## src/rtl/alu_pkg.sv

```systemverilog
// Shared ALU definitions: opcode encodings, sequencer states and default sizes.
package alu_pkg;

  localparam int WIDTH_DEF = 64;
  localparam int SLICE_DEF = 16;

  localparam logic [1:0] OP_AND = 2'b00;
  localparam logic [1:0] OP_OR  = 2'b01;
  localparam logic [1:0] OP_XOR = 2'b10;
  localparam logic [1:0] OP_ILL = 2'b11;

  typedef enum logic [1:0] {
    IDLE = 2'b00,
    BUSY = 2'b01,
    DONE = 2'b10
  } state_t;

  function automatic logic op_is_legal(input logic [1:0] op);
    return op != OP_ILL;
  endfunction

endpackage

```

## src/rtl/logic_slice.sv

```systemverilog
// One slice of the bitwise logic datapath; shared across all slices of an operation.
module logic_slice #(
  parameter int SLICE = alu_pkg::SLICE_DEF
) (
  input  logic [SLICE-1:0] a,
  input  logic [SLICE-1:0] b,
  input  logic [1:0]       op,
  output logic [SLICE-1:0] y
);
  import alu_pkg::*;

  always_comb begin
    y = '0;
    case (op)
      OP_AND:  y = a & b;
      OP_OR:   y = a | b;
      OP_XOR:  y = a ^ b;
      default: y = '0;
    endcase
  end

endmodule

```

## src/rtl/logic_seq_unit.sv

```systemverilog
// Multi-cycle bitwise logic engine: evaluates one SLICE-bit slice per cycle
// through a single logic_slice, with valid/ready handshakes on both sides.
module logic_seq_unit #(
  parameter int WIDTH = alu_pkg::WIDTH_DEF,
  parameter int SLICE = alu_pkg::SLICE_DEF
) (
  input  logic             clk,
  input  logic             rst,
  input  logic             in_valid,
  output logic             in_ready,
  input  logic [1:0]       op,
  input  logic [WIDTH-1:0] a,
  input  logic [WIDTH-1:0] b,
  output logic             out_valid,
  input  logic             out_ready,
  output logic [WIDTH-1:0] result,
  output logic             zero,
  output logic             err
);
  import alu_pkg::*;

  localparam int NSLICE = WIDTH / SLICE;
  localparam int CNT_W  = (NSLICE > 1) ? $clog2(NSLICE) : 1;
  localparam logic [CNT_W-1:0] LAST_SLICE = CNT_W'(NSLICE - 1);

  state_t           state;
  logic [CNT_W-1:0] cnt;
  logic [WIDTH-1:0] a_reg;
  logic [WIDTH-1:0] b_reg;
  logic [1:0]       op_reg;

  logic [SLICE-1:0] a_slice;
  logic [SLICE-1:0] b_slice;
  logic [SLICE-1:0] y_slice;
  logic [WIDTH-1:0] result_next;

  always_comb begin
    a_slice = '0;
    b_slice = '0;
    for (int i = 0; i < NSLICE; i++) begin
      if (cnt == CNT_W'(i)) begin
        a_slice = a_reg[i*SLICE +: SLICE];
        b_slice = b_reg[i*SLICE +: SLICE];
      end
    end
  end

  logic_slice #(
    .SLICE (SLICE)
  ) u_slice (
    .a  (a_slice),
    .b  (b_slice),
    .op (op_reg),
    .y  (y_slice)
  );

  // Kept in a separate block from the operand mux so the slice path is not a
  // false combinational loop through one process.
  always_comb begin
    result_next = result;
    for (int i = 0; i < NSLICE; i++) begin
      if (cnt == CNT_W'(i)) begin
        result_next[i*SLICE +: SLICE] = y_slice;
      end
    end
  end

  always_ff @(posedge clk or posedge rst) begin
    if (rst) begin
      state     <= IDLE;
      cnt       <= '0;
      a_reg     <= '0;
      b_reg     <= '0;
      op_reg    <= OP_AND;
      in_ready  <= 1'b1;
      out_valid <= 1'b0;
      result    <= '0;
      zero      <= 1'b0;
      err       <= 1'b0;
    end else begin
      case (state)
        IDLE: begin
          if (in_valid && in_ready) begin
            a_reg    <= a;
            b_reg    <= b;
            op_reg   <= op;
            cnt      <= '0;
            result   <= '0;
            in_ready <= 1'b0;
            if (op_is_legal(op)) begin
              state <= BUSY;
              zero  <= 1'b0;
              err   <= 1'b0;
            end else begin
              state     <= DONE;
              out_valid <= 1'b1;
              zero      <= 1'b1;
              err       <= 1'b1;
            end
          end
        end

        // Zero is taken from result_next so the final slice is included.
        BUSY: begin
          result <= result_next;
          if (cnt == LAST_SLICE) begin
            state     <= DONE;
            out_valid <= 1'b1;
            zero      <= ~|result_next;
          end else begin
            cnt <= cnt + 1'b1;
          end
        end

        DONE: begin
          if (out_ready) begin
            state     <= IDLE;
            out_valid <= 1'b0;
            in_ready  <= 1'b1;
          end
        end

        default: begin
          state     <= IDLE;
          out_valid <= 1'b0;
          in_ready  <= 1'b1;
        end
      endcase
    end
  end

endmodule

```

## config.mk

```make
export PLATFORM = ihp-sg13g2
export DESIGN_NAME = logic_seq_unit
export DESIGN_NICKNAME = d
export VERILOG_FILES = /design/src/rtl/alu_pkg.sv /design/src/rtl/logic_slice.sv /design/src/rtl/logic_seq_unit.sv
export SDC_FILE = /design/constraint.sdc
export NUM_CORES = 1
export LEC_CHECK = 0
export BUFFER_PORTS_ARGS = -buffer_cell sg13g2_buf_2
export CAP_MARGIN = 20
export CORE_UTILIZATION = 32
export CTS_BUF_LIST = sg13g2_buf_16
export DETAILED_ROUTE_END_ITERATION = 8
export REMOVE_ABC_BUFFERS = 1
export SLEW_MARGIN = 30
export SYNTH_ARGS = -nofsm -noshare
export SYNTH_HDL_FRONTEND = slang
export SYNTH_SLANG_ARGS = --single-unit
```

## constraint.sdc

```tcl
create_clock -name clk -period 9.2 [get_ports clk]
set_clock_uncertainty 0.2 [all_clocks]
set_input_delay 0 -clock clk [delete_from_list [all_inputs] [get_ports clk]]
set_output_delay 0 -clock clk [all_outputs]
set_load 0.02 [all_outputs]
```

==> results.py <==
metrics = {
    "clock_network": {
        "ctsHtreeMaxLevel": 2,
        "numClockSinks": 202,
        "clkTransAtPathRegs_ns": 0.03,
        "clk_root_buffer_cell": "buf_16",
        "clkLatencyLatePin_ns": 0.25,
        "tritoncts_clock_tree": "built",
        "number_of_buffers_inserted_during_clock_tree_synthesis": 31,
        "postCtsSetupBuffers": 0,
        "ctsLongestPathBuffers": 3,
    },
    "timing": {
        "setup-violations-final": 0,
        "maxSlewViolCount": 0,
        "maxClockFrequency_ghz": 0.335,
        "finalCriticalPeriod_ns": 2.98,
        "finalHoldViolations": 0,
        "slew-limit-headroom_pct": 72.5,
        "fin_setup_tns_ns": 0,
        "worstMarginPinSlew_ns": 0.689,
        "period_share_pct": 32.4,
        "setup_repair_after_global_routing_missed_its_margin": "no",
        "fanout_violations": 0,
    },
    "logic_synthesis": {
        "ys_ff_latch": 202,
        "syn_area_um2": 18200,
        "synthCells": 871,
        "post_synthesis_average_cell_area_um2": 20.9,
        "synth.distinct_cells": 33,
        "yosysWarningCount": 1,
        "synth_seq_area_share_pct": 54.4,
    },
    "floorplanning": {
        "chipWidth_um": 273,
        "floorplan.tapcells": 0,
        "initial_utilization_pct": 32.6,
        "num_io_pins": 202,
        "dieArea_um2": 74800,
        "placeableCoreArea_um2": 55800,
        "die_h_um": 273,
        "fp-row-count": 62,
    },
    "detailed_routing": {
        "drt_first_iter_violations": 411,
        "drt.antenna.violating_nets": 0,
        "drt_pass1_iterations": 5,
        "drcViolationCount": 0,
        "drt-wirelength-per-cell_um": 37.4,
        "routed_wire_length_um": 47300,
        "route.vias.total": 8290,
        "dr_vias_cell": 6.57,
    },
    "power": {
        "switchingPower_mw": 1.26,
        "max-vdd-ir-drop_mv": 5.78,
        "share_clk_of_total_power_pct": 19.2,
        "internal_pwr_total_mw": 2.93,
        "power.density_cell_area_nw_per_um2": 178,
        "switching_share_pct": 30.1,
        "static-leakage-power_nw": 2210,
        "pwr-share-seq_pct": 47.3,
        "comb_power_share_pct": 33.5,
        "p_total_mw": 4.20,
    },
    "worst_setup_path": {
        "cp-end-kind": "register",
        "critical_path.startpoint_type": "register",
        "criticalPathCategory": "register to register",
        "crit_chain": "buf_1, buf_1, mux4_1, o21ai_1, a22oi_1, nor4_1, o21ai_1, or4_1, o21ai_1",
        "critical-path-top-cell-by-count": "o21ai_1",
        "worst-endpoint-arrival_ns": 2.90,
        "crit_fanout": 8,
        "max_stage_delay_ns": 0.46,
        "highest_delay_cell_along_the_critical_path": "o21ai_1",
        "cp_data_required_time_ns": 9.12,
    },
    "finish": {
        "n_antenna_cell": 0,
        "layout.cells.non_filler": 1262,
        "num-fill-cells": 3275,
        "growth_of_design_area_from_synthesis_to_finish_pct": 29.8,
        "drive_above_1_share_pct": 18.9,
        "final_nets": 1395,
    },
    "run": {
        "cap_violations": 0,
    },
    "global_route": {
        "grt_max_degree": 9,
        "grt_first_pass_wirelength_um": 68700,
        "remaining_global_route_overflow": 0,
        "global_route.usage.total_pct": 8.10,
        "first_global_vias": 8660,
        "antenna_found_initial": 0,
    },
    "placed_design": {
        "place_hpwl_um": 36300,
        "gp_routability_congestion": 0.520,
        "port_buffers": 201,
        "place.detailed.instances": 1095,
    },
    "hold_path": {
        "timing.hold.worst.class": "register to register",
    },
    "run_status": {
        "outcome": "finished clean",
    },
}
==> power groups by stage <==
stage,Sequential (mW),Combinational (mW),Clock (mW)
3_5_place_dp,1.99,1.36,0
3_3_place_gp,2.00,1.34,0
2_1_floorplan,2.05,0.836,0
5_1_grt,2.02,1.52,0.838
6_report,1.98,1.41,0.804
4_1_cts,1.99,1.40,0.807
==> metal layers <==
layer / vias to the layer above / wire length, µm / track usage [%]
Metal4: 4 / 1140 / 0.0517
Metal1: 4094 / - / -
Metal2: 4000 / 24000 / 19.3
Metal3: 192 / 22100 / 13.6
Metal5: - / 29 / 0
==> area by class of cell <==
class                   instances  area [µm²]  area share [%]
flip-flops and latches        202        9900            41.9
repair buffers                429        4680            19.8
clock buffers                  34        1540            6.53
multi-input cells             586        7420            31.4
inverters                      11        65.3           0.277
==> stage by stage <==
| stage | instance area (µm²) | setup slack (ns) | util (%) | hold WS [ns] |
|---|---|---|---|---|
| after floorplan | 17400 | 5.37 | - | -0.104 |
| after global placement | 19900 | 6.32 | 35.7 | -0.0200 |
| after detailed placement | 19900 | 6.28 | 35.7 | -0.0122 |
| after CTS | 23600 | 6.27 | 42.3 | 0.0725 |
| after global routing | 23600 | 6.08 | 42.3 | 0.0771 |
| final | 23600 | 6.22 | 42.3 | 0.0947 |
==> synthesized netlist by cell type (all sizes together) <==
| cell | instances | area, µm² |
|---|---|---|
| mux4 | 32 | 1220 |
| a21o | 17 | 216 |
| and2 | 6 | 54.4 |
| a221oi | 7 | 102 |
| nor4 | 11 | 120 |
| inv | 11 | 65.3 |
| nand4 | 10 | 109 |
| buf | 72 | 807 |
| nand3b | 1 | 12.7 |
| nor2b | 6 | 54.4 |
| and4 | 2 | 29.0 |
| xnor2 | 7 | 102 |
| or4 | 4 | 58.1 |
| a21oi | 39 | 359 |
| or2 | 10 | 90.7 |
| a22oi | 11 | 119 |
| nand3 | 17 | 154 |
| nand2 | 99 | 722 |
| nand2b | 12 | 109 |
| mux2 | 130 | 2360 |
| or3 | 8 | 102 |
| nor2 | 53 | 388 |
| dfrbpq | 202 | 9900 |
| o21ai | 97 | 880 |
| nor3 | 7 | 63.5 |
==> cells by family after synthesis <==
logic type	synth area share [%]
AO/OA/AOI/OAI	9.21
XOR/XNOR	0.559
buffers and inverters	4.80
flip-flops	54.4
multiplexers	19.7
AND/OR/NAND/NOR	11.4
==> timing repair <==
action                                  in CTS  in global routing
endpoints found under the setup margin       0                  0
hold buffers                               133                  0
gates resized for setup                      0                  0
endpoints found under the hold margin      140                  0
==> worst max-delay path: cells and delay by family (launching register included) <==
family | cells | cell delay [ns]
flip-flops | 1 | 0.34
buffers and inverters | 2 | 0.65
AO/OA/AOI/OAI | 4 | 0.86
multiplexers | 1 | 0.34
AND/OR/NAND/NOR | 2 | 0.46
==> final timing paths <==
| kind | start | end | slack, ns | depth (start not counted) |
|---|---|---|---|---|
| min | result[43] | result[43] | 0.09 | 2 |
| max reg2reg | cnt[0] | zero | 6.22 | 9 |
| min in group asynchronous | rst | b_reg[47] | 0.23 | 3 |
| min reg2reg | result[43] | result[43] | 0.09 | 2 |
| max | cnt[0] | zero | 6.22 | 9 |
| max in group asynchronous | rst | b_reg[51] | 7.10 | 10 |
==> cells in the final DEF, fill, tap and decap left out, types with 7 or more instances in the layout <==
| cell | instances |
|---|---|
| nor2_1 | 52 |
| nor4_1 | 11 |
| or3_1 | 8 |
| nand3_1 | 17 |
| nor3_1 | 7 |
| nand2b_1 | 12 |
| a221oi_1 | 7 |
| or2_1 | 10 |
| inv_1 | 10 |
| a22oi_1 | 11 |
| buf_16 | 34 |
| nand2_1 | 98 |
| nand4_1 | 10 |
| mux4_1 | 32 |
| a21oi_1 | 38 |
| buf_1 | 95 |
| buf_2 | 201 |
| a21o_1 | 17 |
| mux2_1 | 130 |
| xnor2_1 | 7 |
| dlygate4sd3_1 | 133 |
| o21ai_1 | 97 |
| dfrbpq_1 | 202 |
(Power assumes the default switching activity.)
